$ cat src/rtl/mux_arb_defs.vh
// Shared constants for the mux_arb2x8 arbiter: source indices, output
// register state encoding and the default beat-counter width.
`ifndef MUX_ARB_DEFS_VH
`define MUX_ARB_DEFS_VH

`define MUX_ARB_SRC_A 1'b0
`define MUX_ARB_SRC_B 1'b1
`define MUX_ARB_EMPTY 1'b0
`define MUX_ARB_FULL  1'b1
`define MUX_ARB_CNT_W 8

`endif

$ cat src/rtl/mux_arb2x8_pkg.sv
// Typed views of the shared arbiter constants, imported by the arbiter top.
package mux_arb2x8_pkg;

`include "mux_arb_defs.vh"

  localparam logic SRC_A     = `MUX_ARB_SRC_A;
  localparam logic SRC_B     = `MUX_ARB_SRC_B;
  localparam int   CNT_W_DEF = `MUX_ARB_CNT_W;

  typedef enum logic {
    EMPTY = `MUX_ARB_EMPTY,
    FULL  = `MUX_ARB_FULL
  } out_state_t;

endpackage

$ cat src/rtl/mux16to8.sv
// Gate-level 2:1 mux over two WIDTH-bit words (8 bits by default): y = sel ? b : a.
module mux16to8 #(
  parameter int WIDTH = 8
) (
  input  logic [WIDTH-1:0] a,
  input  logic [WIDTH-1:0] b,
  input  logic             sel,
  output logic [WIDTH-1:0] y
);

  wire             sel_n;
  wire [WIDTH-1:0] and_a;
  wire [WIDTH-1:0] and_b;

  not u_inv (sel_n, sel);

  for (genvar i = 0; i < WIDTH; i++) begin : g_bit
    and u_and_a (and_a[i], a[i], sel_n);
    and u_and_b (and_b[i], b[i], sel);
    or  u_or    (y[i], and_a[i], and_b[i]);
  end

endmodule

$ cat src/rtl/mux_arb2x8.sv
// Two-source valid/ready arbiter feeding a one-entry output register.
// Define MUX_ARB_RR_EN for round-robin contention; default is fixed priority (A wins).
module mux_arb2x8
  import mux_arb2x8_pkg::*;
#(
  parameter int WIDTH = 8,
  parameter int CNT_W = CNT_W_DEF
) (
  input  logic             clk,
  input  logic             rst,
  input  logic [WIDTH-1:0] a_data,
  input  logic             a_valid,
  output logic             a_ready,
  input  logic [WIDTH-1:0] b_data,
  input  logic             b_valid,
  output logic             b_ready,
  output logic [WIDTH-1:0] out_data,
  output logic             out_valid,
  input  logic             out_ready,
  output logic             out_src,
  output logic [CNT_W-1:0] cnt_a,
  output logic [CNT_W-1:0] cnt_b
);

  out_state_t       state;
  logic [WIDTH-1:0] data_q;
  logic             src_q;
  logic [CNT_W-1:0] cnt_a_q;
  logic [CNT_W-1:0] cnt_b_q;
  logic [WIDTH-1:0] mux_y;
  logic             load_ok;
  logic             contend_grant;
  logic             grant;
  logic             accept;

`ifdef MUX_ARB_RR_EN
  logic last;
  assign contend_grant = ~last;
`else
  assign contend_grant = SRC_A;
`endif

  // Readies are held low during reset so no beat slips in on the reset edge.
  always_comb begin
    load_ok = (state == EMPTY) || out_ready;
    if (a_valid && b_valid) begin
      grant = contend_grant;
    end else if (b_valid) begin
      grant = SRC_B;
    end else begin
      grant = SRC_A;
    end
    accept  = load_ok && (a_valid || b_valid) && !rst;
    a_ready = accept && (grant == SRC_A);
    b_ready = accept && (grant == SRC_B);
  end

  mux16to8 #(.WIDTH(WIDTH)) u_mux (
    .a   (a_data),
    .b   (b_data),
    .sel (grant),
    .y   (mux_y)
  );

  always_ff @(posedge clk) begin
    if (rst) begin
      state   <= EMPTY;
      data_q  <= '0;
      src_q   <= SRC_A;
      cnt_a_q <= '0;
      cnt_b_q <= '0;
    end else if (accept) begin
      state  <= FULL;
      data_q <= mux_y;
      src_q  <= grant;
      if (grant == SRC_A) begin
        cnt_a_q <= cnt_a_q + CNT_W'(1);
      end else begin
        cnt_b_q <= cnt_b_q + CNT_W'(1);
      end
    end else if ((state == FULL) && out_ready) begin
      state <= EMPTY;
    end
  end

`ifdef MUX_ARB_RR_EN
  // Pointer starts at B so that A wins the first contention after reset.
  always_ff @(posedge clk) begin
    if (rst) begin
      last <= SRC_B;
    end else if (accept) begin
      last <= grant;
    end
  end
`endif

  assign out_valid = (state == FULL);
  assign out_data  = data_q;
  assign out_src   = src_q;
  assign cnt_a     = cnt_a_q;
  assign cnt_b     = cnt_b_q;

endmodule

$ cat config.mk
export PLATFORM = asap7
export DESIGN_NAME = mux_arb2x8
export DESIGN_NICKNAME = d
export VERILOG_FILES = /design/src/rtl/mux_arb2x8_pkg.sv /design/src/rtl/mux16to8.sv /design/src/rtl/mux_arb2x8.sv
export VERILOG_INCLUDE_DIRS = /design/src /design/src/rtl
export SDC_FILE = /design/constraint.sdc
export NUM_CORES = 1
export LEC_CHECK = 0
export BUFFER_PORTS_ARGS = -buffer_cell BUFx2_ASAP7_75t_R
export CAP_MARGIN = 20
export CORE_ASPECT_RATIO = 0.75
export CORE_UTILIZATION = 50
export CORNER = WC
export CTS_CLUSTER_DIAMETER = 40
export DETAILED_ROUTE_END_ITERATION = 10
export PLACE_DENSITY = 0.79
export SKIP_CTS_REPAIR_TIMING = 1
export SYNTH_ARGS = -nofsm -noshare
export SYNTH_HDL_FRONTEND = slang
export SYNTH_SLANG_ARGS = --single-unit
$ cat constraint.sdc
# times in ps, capacitances in fF
create_clock -name clk -period 693 [get_ports clk]
set_input_delay 173.25 -clock clk [delete_from_list [all_inputs] [get_ports clk]]
set_output_delay 173.25 -clock clk [all_outputs]
set_load 5 [all_outputs]
$ cat asap7_excerpts/config.mk
# Excerpt of asap7/config.mk
# The design's config.mk overrides what is set with ?=.
export DONT_USE_CELLS          = *x1p*_ASAP7* *xp*_ASAP7*
export DONT_USE_CELLS          += SDF* ICG*
export MIN_ROUTING_LAYER       ?= M2
export MIN_CLK_ROUTING_LAYER   ?= M4
export MAX_ROUTING_LAYER       ?= M7
$ cat asap7_excerpts/tech.lef
# Excerpt of asap7/lef/asap7_tech_1x_201209.lef
LAYER M1
  TYPE ROUTING ;
  DIRECTION VERTICAL ;
  PITCH 0.036 ;
  WIDTH 0.018 ;
END M1
LAYER M2
  TYPE ROUTING ;
  DIRECTION HORIZONTAL ;
  WIDTH 0.018 ;
  PITCH 0.045 0.036 ;
END M2
LAYER M3
  TYPE ROUTING ;
  DIRECTION VERTICAL ;
  PITCH 0.036 ;
  WIDTH 0.018 ;
END M3
LAYER M4
  TYPE ROUTING ;
  DIRECTION HORIZONTAL ;
  PITCH 0.048 ;
  WIDTH 0.024 ;
END M4
LAYER M5
  TYPE ROUTING ;
  DIRECTION VERTICAL ;
  PITCH 0.048 ;
  WIDTH 0.024 ;
END M5
LAYER M6
  TYPE ROUTING ;
  DIRECTION HORIZONTAL ;
  PITCH 0.064 ;
  WIDTH 0.032 ;
END M6
LAYER M7
  TYPE ROUTING ;
  DIRECTION VERTICAL ;
  PITCH 0.064 ;
  WIDTH 0.032 ;
  TYPE ROUTING ;
  DIRECTION VERTICAL ;
END M7
# Excerpt of asap7/lef/asap7sc7p5t_28_R_1x_220121a.lef
SITE asap7sc7p5t
  CLASS CORE ;
  SIZE 0.054 BY 0.270 ;
END asap7sc7p5t
$ cat asap7_excerpts/setRC.tcl
# Excerpt of asap7/setRC.tcl
# Resistance in kohm and capacitance in fF, per um of wire. Final timing uses extracted values instead.
set_layer_rc -layer M2 -resistance 4.62311E-02 -capacitance 1.84542E-01
set_layer_rc -layer M3 -resistance 3.63251E-02 -capacitance 1.53955E-01
set_layer_rc -layer M4 -resistance 2.03083E-02 -capacitance 1.89434E-01
set_layer_rc -layer M5 -resistance 1.93005E-02 -capacitance 1.71593E-01
set_layer_rc -layer M6 -resistance 1.18619E-02 -capacitance 1.76146E-01
set_layer_rc -layer M7 -resistance 1.25311E-02 -capacitance 1.47030E-01
set_wire_rc -signal -resistance 3.23151E-02 -capacitance 1.73323E-01
set_wire_rc -clock -resistance 5.13971E-02 -capacitance 1.44549E-01
$ cat asap7_excerpts/cells.lib
/* An excerpt, not the whole library; the values are those that the flow read. It holds, for a
   selection of cell families, the type with the most total area after synthesis (run 1). Some cells
   of the worst setup path after synthesis (run 1) are included. Delay tables are given for some
   arcs of that path. All files have the units and conditions of the first. Other cells, attributes
   and tables are omitted. */
/* asap7/lib/NLDM/asap7sc7p5t_INVBUF_RVT_SS_nldm_220122.lib.gz */
library (asap7sc7p5t_INVBUF_RVT_SS_nldm_211120) {
  delay_model : table_lookup;
  capacitive_load_unit (1,ff);
  leakage_power_unit : "1pW";
  time_unit : "1ps";
  voltage_unit : "1V";
  nom_temperature : 100;
  nom_voltage : 0.63;
  operating_conditions (PVT_0P63V_100C) {
    process : 1;
    temperature : 100;
    voltage : 0.63;
  }
  lu_table_template (delay_template_7x7_x1) {
    variable_1 : input_net_transition;
    variable_2 : total_output_net_capacitance;
  }
  cell (BUFx2_ASAP7_75t_R) {
    area : 0.0729;
    pin (Y) {
      direction : output;
      function : "A";
      max_capacitance : 92.16;
      timing () {
        related_pin : "A";
        timing_sense : positive_unate;
        timing_type : combinational;
        cell_fall (delay_template_7x7_x1) {
          index_1 ("5, 10, 20, 40, 80, 160, 320");
          index_2 ("1.44, 2.88, 5.76, 11.52, 23.04, 46.08, 92.16");
          values ( \
            "27.6902, 32.3373, 40.2369, 54.6986, 82.7959, 138.678, 250.223", \
            "29.3422, 33.9744, 41.8852, 56.3616, 84.4575, 140.361, 251.908", \
            "32.9584, 37.607, 45.5072, 60.0092, 88.1342, 144.035, 255.588", \
            "39.9892, 44.6455, 52.5143, 66.8659, 94.9252, 150.788, 262.339", \
            "51.0861, 56.051, 64.2226, 78.8034, 106.827, 162.144, 273.686", \
            "65.5947, 71.0918, 79.6918, 94.6481, 122.853, 178.479, 288.892", \
            "84.2326, 90.3932, 99.7744, 115.247, 143.56, 199.475, 310.949" \
          );
        }
      }
    }
    pin (A) {
      direction : input;
      capacitance : 0.5065;
      rise_capacitance : 0.5065;
      fall_capacitance : 0.506375;
    }
  }
  cell (BUFx6f_ASAP7_75t_R) {
    area : 0.1458;
    leakage_power () {
      value : 5657.71;
    }
    pin (Y) {
      direction : output;
      function : "A";
      max_capacitance : 184.32;
    }
    pin (A) {
      direction : input;
      capacitance : 1.11924;
      rise_capacitance : 1.11924;
      fall_capacitance : 1.11802;
    }
  }
  cell (INVx1_ASAP7_75t_R) {
    area : 0.04374;
    leakage_power () {
      value : 707.158;
    }
    pin (Y) {
      direction : output;
      function : "!A";
      max_capacitance : 46.08;
      timing () {
        related_pin : "A";
        timing_sense : negative_unate;
        timing_type : combinational;
        cell_rise (delay_template_7x7_x1) {
          index_1 ("5, 10, 20, 40, 80, 160, 320");
          index_2 ("0.72, 1.44, 2.88, 5.76, 11.52, 23.04, 46.08");
          values ( \
            "9.93603, 14.6233, 23.8787, 42.3144, 79.1168, 152.711, 299.817", \
            "11.7055, 16.4251, 25.6911, 44.1006, 80.8881, 154.471, 301.598", \
            "15.21, 20.0288, 29.3156, 47.7034, 84.4857, 158.116, 305.027", \
            "20.1677, 26.8262, 36.9058, 55.3468, 92.0173, 165.379, 312.396", \
            "26.7299, 36.0015, 49.924, 70.5385, 107.323, 180.453, 327.172", \
            "35.0102, 47.861, 67.3146, 96.2208, 137.845, 211.234, 357.597", \
            "45.5214, 63.2034, 89.6068, 130.32, 188.379, 272.288, 419.513" \
          );
        }
      }
    }
    pin (A) {
      direction : input;
      capacitance : 0.578766;
      rise_capacitance : 0.578766;
      fall_capacitance : 0.578112;
    }
  }
}
/* asap7/lib/NLDM/asap7sc7p5t_OA_RVT_SS_nldm_211120.lib.gz */
library (asap7sc7p5t_OA_RVT_SS_nldm_211120) {
  cell (OA222x2_ASAP7_75t_R) {
    area : 0.17496;
    leakage_power () {
      value : 2877.25;
    }
    pin (Y) {
      direction : output;
      function : "(A1 * B1 * C1) + (A1 * B1 * C2) + (A1 * B2 * C1) + (A1 * B2 * C2) + (A2 * B1 * C1) + (A2 * B1 * C2) + (A2 * B2 * C1) + (A2 * B2 * C2)";
      max_capacitance : 92.16;
    }
    pin (A1) {
      direction : input;
      capacitance : 0.547698;
      rise_capacitance : 0.547172;
      fall_capacitance : 0.547698;
    }
    pin (A2) {
      direction : input;
      capacitance : 0.503609;
      rise_capacitance : 0.499956;
      fall_capacitance : 0.503609;
    }
    pin (B1) {
      direction : input;
      capacitance : 0.502966;
      rise_capacitance : 0.502966;
      fall_capacitance : 0.498366;
    }
    pin (B2) {
      direction : input;
      capacitance : 0.459645;
      rise_capacitance : 0.459645;
      fall_capacitance : 0.458975;
    }
    pin (C1) {
      direction : input;
      capacitance : 0.506426;
      rise_capacitance : 0.506426;
      fall_capacitance : 0.500855;
    }
    pin (C2) {
      direction : input;
      capacitance : 0.476348;
      rise_capacitance : 0.476348;
      fall_capacitance : 0.47481;
    }
  }
}
/* asap7/lib/NLDM/asap7sc7p5t_SEQ_RVT_SS_nldm_220123.lib */
library (asap7sc7p5t_SEQ_RVT_SS_nldm_220123) {
  cell (DFFHQNx1_ASAP7_75t_R) {
    area : 0.2916;
    leakage_power () {
      value : 3148.24;
    }
    pin (QN) {
      direction : output;
      function : "IQN";
      max_capacitance : 46.08;
    }
    pin (CLK) {
      direction : input;
      capacitance : 0.446638;
      rise_capacitance : 0.446567;
      fall_capacitance : 0.446638;
    }
    pin (D) {
      direction : input;
      capacitance : 0.524726;
      rise_capacitance : 0.524726;
      fall_capacitance : 0.518657;
    }
    ff (IQN,IQNN) {
      clocked_on : "CLK";
      next_state : "!D";
    }
  }
}
/* asap7/lib/NLDM/asap7sc7p5t_SIMPLE_RVT_SS_nldm_211120.lib.gz */
library (asap7sc7p5t_SIMPLE_RVT_SS_nldm_211120) {
  lu_table_template (delay_template_7x7_x1) {
    variable_1 : input_net_transition;
    variable_2 : total_output_net_capacitance;
  }
  cell (NOR2x2_ASAP7_75t_R) {
    area : 0.1458;
    leakage_power () {
      value : 2705.06;
    }
    pin (Y) {
      direction : output;
      function : "(!A * !B)";
      max_capacitance : 92.16;
    }
    pin (A) {
      direction : input;
      capacitance : 1.81013;
      rise_capacitance : 1.75854;
      fall_capacitance : 1.81013;
    }
    pin (B) {
      direction : input;
      capacitance : 1.92722;
      rise_capacitance : 1.92722;
      fall_capacitance : 1.9247;
    }
  }
  cell (OR3x1_ASAP7_75t_R) {
    area : 0.08748;
    pin (Y) {
      direction : output;
      function : "(A) + (B) + (C)";
      max_capacitance : 46.08;
      timing () {
        related_pin : "C";
        timing_sense : positive_unate;
        timing_type : combinational;
        cell_fall (delay_template_7x7_x1) {
          index_1 ("5, 10, 20, 40, 80, 160, 320");
          index_2 ("0.72, 1.44, 2.88, 5.76, 11.52, 23.04, 46.08");
          values ( \
            "43.1336, 48.6578, 57.6897, 73.1781, 101.795, 157.706, 269.092", \
            "44.2832, 49.8127, 58.8612, 74.3498, 102.966, 158.86, 270.26", \
            "46.2898, 51.8108, 60.8392, 76.32, 104.954, 160.882, 272.265", \
            "49.9615, 55.4759, 64.4735, 79.9924, 108.598, 164.506, 275.89", \
            "55.8616, 61.5917, 70.8082, 86.4769, 115.17, 171.063, 282.463", \
            "63.9555, 70.0792, 79.7669, 95.8531, 124.937, 181.136, 292.48", \
            "75.9836, 82.5547, 92.858, 109.67, 139.301, 195.703, 307.468" \
          );
        }
      }
    }
    pin (A) {
      direction : input;
      capacitance : 0.549179;
      rise_capacitance : 0.549179;
      fall_capacitance : 0.548439;
    }
    pin (B) {
      direction : input;
      capacitance : 0.510903;
      rise_capacitance : 0.504309;
      fall_capacitance : 0.510903;
    }
    pin (C) {
      direction : input;
      capacitance : 0.511424;
      rise_capacitance : 0.50249;
      fall_capacitance : 0.511424;
    }
  }
}
* The excerpt's cells in the synthesized netlist (run 1)
Instances and area:
- DFFHQNx1 | count 26, total area 7.582 µm²
- INVx1 | count 46, total area 2.012 µm²
- OA222x2 | count 8, total area 1.400 µm²
- NOR2x2 | count 9, total area 1.312 µm²
- BUFx6f | count 6, total area 0.875 µm²
- OR3x1 | count 8, total area 0.700 µm²
- BUFx2 | count 2, total area 0.146 µm²
- other types (18) | count 55, total area 5.803 µm²
- total | count 160, total area 19.829 µm²

* Worst setup path after synthesis (run 1), arc by arc
OpenSTA, ideal clock, no wires.
Start of the path: path type input port to output port, input arrival 173.2 ps
Arcs:
- NOR2x2 | timing arc B->Y, edge in and out rise->fall, input transition 0.0 ps, fanout 5, output load 2.53 fF, arc delay 11.3 ps, arrival at the output 184.6 ps
- OR3x1 | timing arc C->Y, edge in and out fall->fall, input transition 30.9 ps, fanout 2, output load 1.28 fF, arc delay 52.6 ps, arrival at the output 237.2 ps
- BUFx2 | timing arc A->Y, edge in and out fall->fall, input transition 24.5 ps, fanout 10, output load 5.44 fF, arc delay 46.2 ps, arrival at the output 283.4 ps
- INVx1 | timing arc A->Y, edge in and out fall->rise, input transition 34.0 ps, fanout 1, output load 5.00 fF, arc delay 48.2 ps, arrival at the output 331.6 ps
End of the path: arrival time 331.6 ps, required time 519.8 ps, path slack 188.2 ps

==> results of run 1 <==
-- worst max path at each step --
stage / from / to / slack, ps / cells past startpoint
6_report: out_valid / a_ready / 133 / 4
5_1_grt: out_valid / a_ready / 119 / 4
4_1_cts: out_valid / a_ready / 131 / 4
3_5_place_dp: out_ready / a_ready / 136 / 5
3_3_place_gp: out_ready / a_ready / 138 / 5
2_1_floorplan: out_ready / a_ready / 188 / 4
-- metal layers --
layer	share of wire [%]	GRT usage, %	vias up
M7	0	0	-
M6	0	0	0
M5	7.5	3.06	0
M4	7.2	2.63	33
M3	47	12.0	72
M2	38	13.1	739
M1	-	-	582
-- cell families (layout without fill, tap and decap cells) --
group | count (synthesis) | count (layout)
buffers and inverters | 63 | 102
and+or+nand+nor | 37 | 37
AOI/OAI and AO/OA | 31 | 31
DFF | 26 | 26
xor gates and xnor gates | 3 | 3
-- cell type report --
type / instances / area share, %
clock buffers: 3 / 0.941
clock inverters: 1 / 0.314
well taps: 38 / 4.77
repair buffers: 50 / 15.7
inverters: 48 / 9.28
multi-input cells: 71 / 36.4
flip-flops and latches: 26 / 32.6
-- power by group --
| group | internal [mW] | switching, mW |
|---|---|---|
| clock | 0.00406 | 0.0108 |
| sequential | 0.0362 | 0.000825 |
| combinational | 0.00537 | 0.00698 |
-- synthesized netlist by cell type (all sizes together) (3+ instances only) --
cell type / count
AND2: 3
AND3: 5
XNOR2: 3
OAI21: 11
DFFHQN: 26
OR4: 4
OR3: 8
INV: 48
OA211: 9
NOR2: 9
OR2: 5
OA222: 8
BUF: 15
-- worst max-delay path, stage by stage, from the launching register on --
cell and delay (ps):
DFFHQNx1_ASAP7_75t_R 111, NOR2x2_ASAP7_75t_R 34, OR3x1_ASAP7_75t_R 90, INVx1_ASAP7_75t_R 26, BUFx2_ASAP7_75t_R 46
-- flip-flops by register name, indices dropped and copies added, names as in the netlist --
signal,flops
cnt_a,8
cnt_b,8
out_data,8
out_src,1
out_valid,1
-- stage by stage --
stage	total power, mW	setup slack [ps]	utilization, %	hold slack (ps)	instance area, um^2
finish	0.0646	133	62.6	103	23.2
global route	0.0663	119	62.6	107	23.2
CTS	0.0649	131	62.6	103	23.2
detailed placement	0.0512	136	61.8	104	22.9
global placement	0.0510	138	61.8	101	22.9
floorplan	0.0478	188	-	98.8	19.8
==> flow_results.org, run 1 <==
** Run
- Across the run, the number of max-cap violations was 0.

** Clock tree
- After clock tree synthesis, the clock-pin slew on the worst setup and hold paths is 73 ps.
- Number of H-tree branching levels :: 1
- At the later pin of the worst-skew pair, clock insertion delay measures 77 ps.
- Root cell of the clock tree :: BUFx2_ASAP7_75t_R
- TritonCTS built the clock tree.
- # clock sinks :: 26
- Number of buffers added by the clock tree synthesis step :: 3
- Max Buffers Root-to-Sink :: 2

** Synth
- Of the total synthesized cell area, the portion taken by full adders, half adders and majority gates is 0%.
- Summing the areas of all compound-gate instances in the mapped netlist gives 20.5% of the synthesized area.
- After synthesis, flip-flops and latches occupy 38.2% of the total area.
- In this run the cell area of the synthesized design comes to 19.8 um^2.
- Synth area leaders :: DFFHQNx1_ASAP7_75t_R 38%, INVx1_ASAP7_75t_R 10%, OA222x2_ASAP7_75t_R 7.1%
- Number of distinct library cells after synthesis :: 25
- Simple-gate area share of the yosys netlist :: 19.6%
- In the synthesized netlist, the number of instances is 160.
- After synthesis, the largest area contributor takes up 38.2% of total cell area.
- Post-synth ARST share :: 0%
- Synthesis inferred 26 register bits.
- YS warnings :: 1
- Top flip-flop cell by instance count after synthesis :: DFFHQNx1_ASAP7_75t_R
- Largest family of logic cells by synthesized area :: compound AO/OA/AOI/OAI gates
- Mean area per synthesized cell :: 0.124 um^2
- After Yosys synthesis, XOR and XNOR cells account for 2.50% of the synthesized area.
- Summed over all instances, the cell type with the most area after synthesis is DFFHQNx1_ASAP7_75t_R.
- Counting every net in the synthesized netlist gives 181.

** Placement
- Routability congestion estimate :: 0.479
- Port buffering added 48 buffers.
- Estimated wirelength of the detail-placed design :: 282 um
- Counting tap cells, the placed design contains a total of 233 instances.

** Worst hold path
- The path with the worst hold slack has its endpoint at out_src.
- Number of instances on the worst hold path :: 2
- Tightest Hold Check Type :: flop to flop
- The startpoint identified for the worst hold timing path is out_src.

** STA
- Slew Limit Fails :: 0
- The final hold violation count came to 0.
- Total negative slack for setup checks :: 0 ps
- Peak clock frequency supported by timing :: 1790 MHz
- Share of the clock period used by the worst path :: 80.8%
- For the pin with the worst max-slew slack, the measured transition is 139 ps.
- Measured against its own limit, the worst slew margin works out to 56.7%.
- RSZ-0062 raised after global routing :: no
- Worst setup skew after layout :: 9.25 ps
- Final setup viols :: 0
- Final min period :: 560 ps

** Detailed routing
- Dividing the detail-routed via count by the number of cells gives 6.02.
- After detailed routing, the average wire length per cell comes to 1.46 um.
- After detailed routing, the M4 layer carries 25 um of wire.
- Total via count in the routed design :: 1426
- For this block, wires on M2 add up to 131 um.
- Routed length on M3 :: 162 um
- Detailed Routing Iterations Pass 1 :: 4
- Drt total wl :: 346 um
- Count of unresolved DRC violations after routing :: 0
- Routed Antenna Nets :: 0
- The detailed router finished its first iteration with 29 violations.

** Final layout
- In the final layout, the multi-input gates occupy 8.46 um^2.
- Share of cells above drive strength 1 :: 48.2%
- Compared with the post-synthesis result, the final layout area differs by 17.2%.
- Highest-count cells in the layout ignoring fill and taps :: 53 x BUFx2_ASAP7_75t_R, 46 x INVx1_ASAP7_75t_R, 26 x DFFHQNx1_ASAP7_75t_R
- After filler insertion, the fill cell instance count of the layout stands at 215.
- After the flow finishes, the layout carries non-filler instances totaling 237.
- The repair_antennas step left the layout with diodes totalling 0.
- The library cell used most frequently in the layout, excluding fill and tap cells, is BUFx2_ASAP7_75t_R.
- Nets@finish :: 221
- Summing all flip-flop and latch instances after layout gives 7.58 um^2.

** Setup path
- Worst-case register-to-register setup slack :: 284 ps
- Arrival time of the worst setup path :: 387 ps
- Nature of the critical path startpoint :: flop
- The worst setup path is captured at a primary output.
- The startpoint identified for the worst register-to-register timing path is out_valid.
- Setup Crit Path Kind :: flop to primary output
- Required time of the critical path :: 520 ps
- Of all nets on the critical path, the largest fanout is 11.
- Reg2Reg Depth :: 5
- The endpoint identified for the worst register-to-register timing path is out_data[7].

** Pwr
- Power per cell area :: 2780 nW/um^2
- VDD IR max :: 0.000870 V
- In this run the static leakage power is 312 nW.

** GRT
- Via count of the first global-routing pass :: 1419
- For this run the aggregate overflow at the end of global routing stands at 0.
- Maximum number of pins on one net before global-route repair :: 22
- Global-route usage over all layers :: 6.28%
- The first global-routing pass estimated 573 um of wire.

** Floorplanning
- The floorplan step defined a die boundary enclosing 69.1 um^2.
- The floorplan has 19 rows.
- Effective utilization at floorplan :: 53.4%
- 49 I/O pins were placed.
- Area of the placeable core :: 37.1 um^2
- Width of the chip :: 9.27 um
- From bottom edge to top edge, the die measures 7.45 um.

** Status
- Status :: finished, final reports clean
No activity file was read; power rests on OpenSTA's default activity.
==> inputs of run 2 (changes only) <==
CORE_UTILIZATION = 46   (was 50)
PLACE_DENSITY = 0.76   (was 0.79)
clock period = 500 ps   (was 693 ps; I/O delays follow)
==> flow_results.org, run 2 (synthesized netlist as in run 1, its figures left out) <==
** Status
- Status :: finished, final reports clean

** Final layout
- The library cell used most frequently in the layout, excluding fill and tap cells, is BUFx2_ASAP7_75t_R.
- Share of cells above drive strength 1 :: 48.2% (unchanged)
- Final cell area excluding filler cells :: 23.3 um^2 (+0.25%)
- The number of antenna diodes came to 0 (unchanged).
- The number of nets in the layout was 222 (+0.45%).
- # fillers :: 235 (+9.3%)
- Syn-to-layout area delta :: 17.5%
- The post-route non-filler standard cell count came to 239 (+0.84%).
- In the layout the commonest cells are 54 x BUFx2_ASAP7_75t_R, 46 x INVx1_ASAP7_75t_R, 26 x DFFHQNx1_ASAP7_75t_R.

** Setup path
- WP buf/inv :: 2 (unchanged)
- Setup Crit Path Kind :: flop to primary output
- Sequence of cells on the critical path :: NOR2x2, OR4x2, INVx4, BUFx2
- The longest individual stage delay on the worst path is 109 ps (-2 ps).
- The path length in cells of the critical path was 4 (unchanged).
- The data required time at the worst endpoint came to 375 ps (-145 ps).
- Reg2Reg Depth :: 5 (unchanged)
- Crit-path max FO :: 5 (-6)
- STA classifies the critical path endpoint as a primary output.
- Worst-case register-to-register setup slack :: 92 ps (-192 ps)
- Nature of the critical path startpoint :: flop
- The endpoint identified for the worst register-to-register timing path is out_data[4].
- R2r startpoint :: out_valid
- The arrival time of the worst setup path is 358 ps (-29 ps).
- Largest delay contributor family on the critical path :: simple AND/OR/NAND/NOR gates
- Highest-delay cell along the critical path :: DFFHQNx1_ASAP7_75t_R

** Pwr
- The static leakage power is 312 nW (about the same).
- The total power is 87.1 uW (+35%).
- Power per cell area :: 3740 nW/um^2 (+35%)
- The largest vdd supply drop was 0.00125 V (+44%).

** Floorplanning
- Top-Level Pins :: 49 (unchanged)
- Effective utilization at floorplan :: 48.9% (-4.5 points)
- Width of the chip :: 9.58 um (+3.3%)
- Die area :: 73.6 um^2 (+6.6%)
- The die boundary height was 7.69 um (+3.1%).
- The placeable core region is 40.5 um^2 (+9.2%).
- The number of standard-cell rows in the floorplan is 20 (+1).

** Clock tree
- Max Buffers Root-to-Sink :: 2 (unchanged)
- The root buffer cell chosen for the clock tree is BUFx2_ASAP7_75t_R.
- Clock-pin slew on the worst setup and hold paths :: 63 ps (-10 ps)
- Number of H-tree branching levels :: 1 (unchanged)
- # clock sinks :: 26 (unchanged)
- The insertion delay of the later-clocked pin in the worst-skew pair was 73 ps (-4 ps).
- The clock buffer count from CTS was 3 (unchanged).
- CTS tree :: built

** GRT
- Maximum number of pins on one net before global-route repair :: 22 (unchanged)
- Overflow left after global routing :: 0 (unchanged)
- Via count of the first global-routing pass :: 1444 (+1.8%)
- The total routing resource utilization after global routing came to 6.01% (-0.27 points).
- The global-route wire length before repair is 572 um (-0.17%).

** STA
- Actual transition at the worst max-transition pin :: 131 ps (-7.27 ps)
- The final hold violation count came to 0 (unchanged).
- Final min period :: 483 ps
- The count of final setup violators is 0 (unchanged).
- The relative max-transition margin came to 59.0% (+2.3 points).
- RSZ-0062 raised after global routing :: no
- Total negative slack for setup checks :: 0 ps (unchanged)
- The smallest setup slack after layout is 16.7 ps (-116 ps).
- The count of final max-slew check failures is 0 (unchanged).
- Share of the clock period used by the worst path :: 96.7%
- Worst setup skew after layout :: 6.98 ps (-2.27 ps)
- For this run, the top clock speed supported by timing is 2070 MHz.

** Placement
- Placed inst area :: 23.1 um^2 (+0.57%)
- Number of buffer cells added on primary ports :: 48 (unchanged)
- The placer's final routability congestion estimate was 0.489 (+2.1%).
- Number of cells in the design after placement :: 236 (+1.3%)
- Estimated wirelength of the detail-placed design :: 273 um (-3.0%)
- Setup WS pre-CTS :: 56.1 ps (-80.0 ps)

** Run
- Number of maximum-capacitance violations :: 0 (unchanged)

** Worst hold path
- The number of cells traversed by the worst hold path came to 3 (+1).
- The path class of the tightest hold or removal check is input port to flop.
- For hold timing, the worst endpoint is out_valid.
- In this run the most critical hold path is launched from out_ready.

** Detailed routing
- Total via count in the routed design :: 1388 (-2.7%)
- The total wire length was 331 um (-4.3%).
- The number of optimization iterations in the first detailed-route pass came to 3 (-1).
- The detailed router's first-iteration violation count came to 39 (+34%).
- The count of antenna-violating nets left after detailed routing came to 0 (unchanged).
- Detailed-route vias per instance :: 5.81 (-3.5%)
- The average routed wire per standard cell is 1.38 um (-5.1%).
- The DRC violation count after routing was 0 (unchanged).
run 2: cell types whose count changed in the layout (fill, tap and decap cells not counted), sizes merged:
cell and delta:
INV -1, BUF +1
run 2: layout make-up:
cell class              instances  area (um^2)  area share (%)
well taps                      40         1.17            5.01
clock buffers                   3        0.219           0.939
flip-flops and latches         26         7.58            32.5
inverters                      48         2.16            9.26
multi-input cells              71         8.46            36.3
repair buffers                 51         3.72            16.0
run 2: where the power goes:
group	switching (mW)	internal (mW)	total, mW
Combinational	0.00970	0.00750	0.0174
Clock	0.0134	0.00489	0.0183
Sequential	0.00116	0.0501	0.0514
run 2: metrics by stage:
step	util, %	hold slack [ps]
floorplan	-	98.8
global placement	56.9	102
detailed placement	56.9	103
CTS	57.5	94.6
global route	57.5	91.7
finish	57.5	94.6
run 2: per-layer routing:
layer | global-route usage, % | vias up | wire length, um
M2 | 12.5 | 691 | 117
M4 | 3.03 | 37 | 32
M6 | 0 | 0 | 0
M3 | 11.5 | 77 | 155
M1 | - | 583 | -
M5 | 2.55 | 0 | 27
M7 | 0 | - | 0
run 2: worst reg2reg max path: cells and delay by family (launching register included):
kind            cells  stage delay [ps]
flops               1              109
buf+inv             1               74
compound gates      1               72
simple gates        3              132
run 2: worst max path at each step:
stage,startpoint,endpoint,slack [ps]
4_1_cts,out_valid,b_ready,16
2_1_floorplan,out_ready,a_ready,92
6_report,out_valid,b_ready,17
5_1_grt,out_valid,b_ready,2
3_3_place_gp,out_ready,out_data[2],60
3_5_place_dp,out_ready,out_data[6],56
==> inputs of run 3 (changes only) <==
ABC_AREA = 1   (was unset)
CAP_MARGIN = 15   (was 20)
CELL_PAD_IN_SITES_DETAIL_PLACEMENT = 1   (was unset)
CELL_PAD_IN_SITES_GLOBAL_PLACEMENT = 2   (was unset)
CORE_UTILIZATION = 29   (was 46)
PLACE_DENSITY = unset   (was 0.76)
PLACE_DENSITY_LB_ADDON = 0.1   (was unset)
==> flow_results.org, run 3 <==
** Status
- The flow ran to the end, and the final reports show no timing, DRC or antenna violations.

** STA
- The timing-limited maximum frequency came to 2120 MHz (+2.4%).
- Total negative slack for setup checks :: 0 ps (unchanged)
- Worst setup skew after layout :: 7.63 ps (+0.651 ps)
- The count of final max-slew check failures was 0 (unchanged).
- Final setup viols :: 0 (unchanged)
- The final hold violation count is 0 (unchanged).
- RSZ-0062 raised after global routing :: no
- Min setup slack post-route :: 28.1 ps (+11.3 ps)
- Final min period :: 472 ps (-11.3 ps)
- The share of the clock period used by the worst path came to 94.4% (-2.3 points).
- Actual transition at the worst max-transition pin :: 154 ps (+22.3 ps)
- The relative max-transition margin was 52.0% (-7.0 points).

** Synth
- The commonest cells after synthesis are 44 x NAND2x1_ASAP7_75t_R, 29 x INVx1_ASAP7_75t_R, 26 x DFFHQNx1_ASAP7_75t_R.
- Largest family of logic cells by synthesized area :: simple AND/OR/NAND/NOR gates
- Share of the synthesized area in compound gates (AO/OA/AOI/OAI) :: 22.0% (+1.5 points)
- Post-synthesis instance total :: 192 (+20%)
- Synthesis-stage register bit count :: 26 (unchanged)
- The post-synthesis xor/xnor area fraction came to 3.47% (+0.97 points).
- The biggest area contributor in the post-synthesis netlist is DFFHQNx1_ASAP7_75t_R.
- Area share of the largest cell type after synthesis :: 32.8% (-5.4 points)
- Top flip-flop cell by instance count after synthesis :: DFFHQNx1_ASAP7_75t_R
- Mean area per synthesized cell :: 0.120 um^2 (-2.9%)
- The arithmetic-cell share of the synthesized area counting full adders, half adders and majority gates is 0% (unchanged).
- Synth area leaders :: DFFHQNx1_ASAP7_75t_R 33%, NAND2x1_ASAP7_75t_R 17%, AOI21x1_ASAP7_75t_R 9.1%
- Most frequent cell after synthesis :: NAND2x1_ASAP7_75t_R
- Post-synth ARST share :: 0% (unchanged)
- The post-synthesis instance area is 23.1 um^2 (+16%).
- Syn Nets :: 213 (+18%)
- Number of distinct library cells after synthesis :: 22 (-12%)
- The sequential cell area fraction in the yosys report is 32.8% (-5.4 points).
- Simple-gate area share of the yosys netlist :: 31.8% (+12 points)
- The Yosys warning count is 1 (unchanged).

** Setup path
- Setup Crit Path Kind :: flop to primary output
- Sequence of cells on the critical path :: NOR2x1, NOR2x2, AND2x2, BUFx2
- The longest individual stage delay on the worst path is 99 ps (-10 ps).
- Highest-delay cell along the critical path :: DFFHQNx1_ASAP7_75t_R
- Required time of the critical path :: 375 ps (about the same)
- WP buf/inv :: 1 (-1)
- Nature of the critical path startpoint :: flop
- Largest delay contributor family on the critical path :: simple AND/OR/NAND/NOR gates
- Setup crit end kind :: primary output
- The arrival time of the worst setup path came to 347 ps (-11 ps).
- The maximum net fanout on the critical path was 6 (+1).

** Detailed routing
- The routed via count is 1602 (+15%).
- Drt total wl :: 442 um (+34%)
- The count of antenna-violating nets left after detailed routing was 0 (unchanged).
- The M2 wire length is 195 um (+67%).
- The detailed-routed wire length on M3 was 186 um (+20%).
- The DRC violation count after routing is 0 (unchanged).
- The detailed router's first-iteration violation count is 11 (-72%).
- The M4 wirelength from detailed routing came to 35 um (+9.4%).
- The number of optimization iterations in the first detailed-route pass was 2 (-1).
- Detailed-route vias per instance :: 5.34 (-8.1%)
- The average routed wire per standard cell came to 1.47 um (+6.4%).

** Floorplanning
- Width of the chip :: 12.3 um (+28%)
- Height of the die :: 9.73 um (+27%)
- Area of the placeable core :: 77.6 um^2 (+91%)
- Top-Level Pins :: 49 (unchanged)
- The initial core utilization is 29.8% (-19 points).
- Number of standard-cell rows in the floorplan :: 28 (+40%)
- Die area :: 120 um^2 (+63%)

** GRT
- The total global routing overflow is 0 (unchanged).
- The total routing resource utilization after global routing came to 4.76% (-1.3 points).
- The maximum number of pins on one net before global-route repair is 18 (-18%).
- Wire length of the first global-routing pass :: 743 um (+30%)
- The number of global-route vias before repair was 1631 (+13%).

** Final layout
- Highest-count cells in the layout ignoring fill and taps :: 58 x BUFx2_ASAP7_75t_R, 44 x NAND2x1_ASAP7_75t_R, 29 x INVx1_ASAP7_75t_R
- Footprint of the multi-input gates :: 13.2 um^2 (+57%)
- # fillers :: 509 (+120%)
- The number of nets in the layout was 266 (+20%).
- Syn-to-layout area delta :: 22.5%
- Antenna diode instance count :: 0 (unchanged)
- The fraction of layout instances using a drive strength above 1 came to 35.2% (-13 points).
- The library cell used most frequently in the layout, excluding fill and tap cells, is BUFx2_ASAP7_75t_R.
- Share of the core filled with cells in the final layout :: 36.5% (-21 points)
- The register area came to 7.58 um^2 (unchanged).

** Clock tree
- Number of buffers added by the clock tree synthesis step :: 3 (unchanged)
- The H-tree level count was 1 (unchanged).
- Clock tree synthesis selected as its root buffer the cell BUFx2_ASAP7_75t_R.
- The largest buffer count on any clock path is 2 (unchanged).
- Clock-pin slew on the worst setup and hold paths :: 71 ps (+8 ps)
- The number of sinks on the clock net was 26 (unchanged).
- TritonCTS built the clock tree.
- Later-pin clock latency in the skew report :: 77 ps (+3 ps)

** Placement
- Number of buffer cells added on primary ports :: 48 (unchanged)
- Estimated wirelength of the detail-placed design :: 361 um (+32%)
- Setup WS pre-CTS :: 49.1 ps (-7.07 ps)
- The placer's final routability congestion estimate came to 0.522 (+6.7%).

** Pwr
- The total power came to 96.2 uW (+10%).
- Power per cell area :: 3400 nW/um^2 (-9.1%)
- The static leakage power was 332 nW (+6.4%).
- The largest vdd supply drop was 0.00125 V (+0.29%).

** Worst hold path
- Tightest Hold Check Type :: flop to flop

** Run
- Number of maximum-capacitance violations :: 0 (unchanged)
==> run 3: path summary, 6_finish.rpt <==
check	depth (start not counted)	slack, ps	from	to
worst max-delay path	4	28	out_valid	b_ready
worst min-delay path	1	89	out_src	out_src
worst max register to register	6	143	out_valid	cnt_b[0]
worst min register to register	1	89	out_src	out_src
==> run 3: final cells by class <==
| cell class | count | share of cell area, % |
|---|---|---|
| timing repair buffer | 55 | 14.2 |
| sequential | 26 | 26.8 |
| inverter | 32 | 5.26 |
| clock buffer | 4 | 1.19 |
| multi-input combinational | 127 | 46.8 |
| tap | 56 | 5.77 |
==> run 3: cell families (layout without fill, tap and decap cells) <==
| logic type | after synthesis | count (layout) |
|---|---|---|
| and+or+nand+nor | 76 | 76 |
| AOI/OAI and AO/OA | 46 | 46 |
| buffers and inverters | 39 | 91 |
| DFF | 26 | 26 |
| xor gates and xnor gates | 5 | 5 |
==> run 3: through the flow <==
stage | hold WS [ps] | area (um^2) | cells
final | 88.9 | 28.3 | 300
after global routing | 87.4 | 28.3 | 300
after CTS | 89.4 | 28.3 | 300
after detailed placement | 88.4 | 27.9 | 296
after global placement | 90.8 | 27.9 | 296
after floorplan | 84.4 | 23.1 | 192
==> run 3: where the power goes <==
group	internal [mW]	switching [mW]	leakage, nW
combinational	0.00830	0.0136	260
clock	0.00770	0.0148	4.71
sequential	0.0504	0.000998	67.4
==> run 3: layer usage <==
metal	global-route usage [%]	part of all wire, %	vias to the layer above
M6	0	0	0
M5	1.65	5.7	0
M1	-	-	692
M4	2.55	7.9	32
M2	10.9	44	808
M7	0	0	-
M3	8.35	42	70
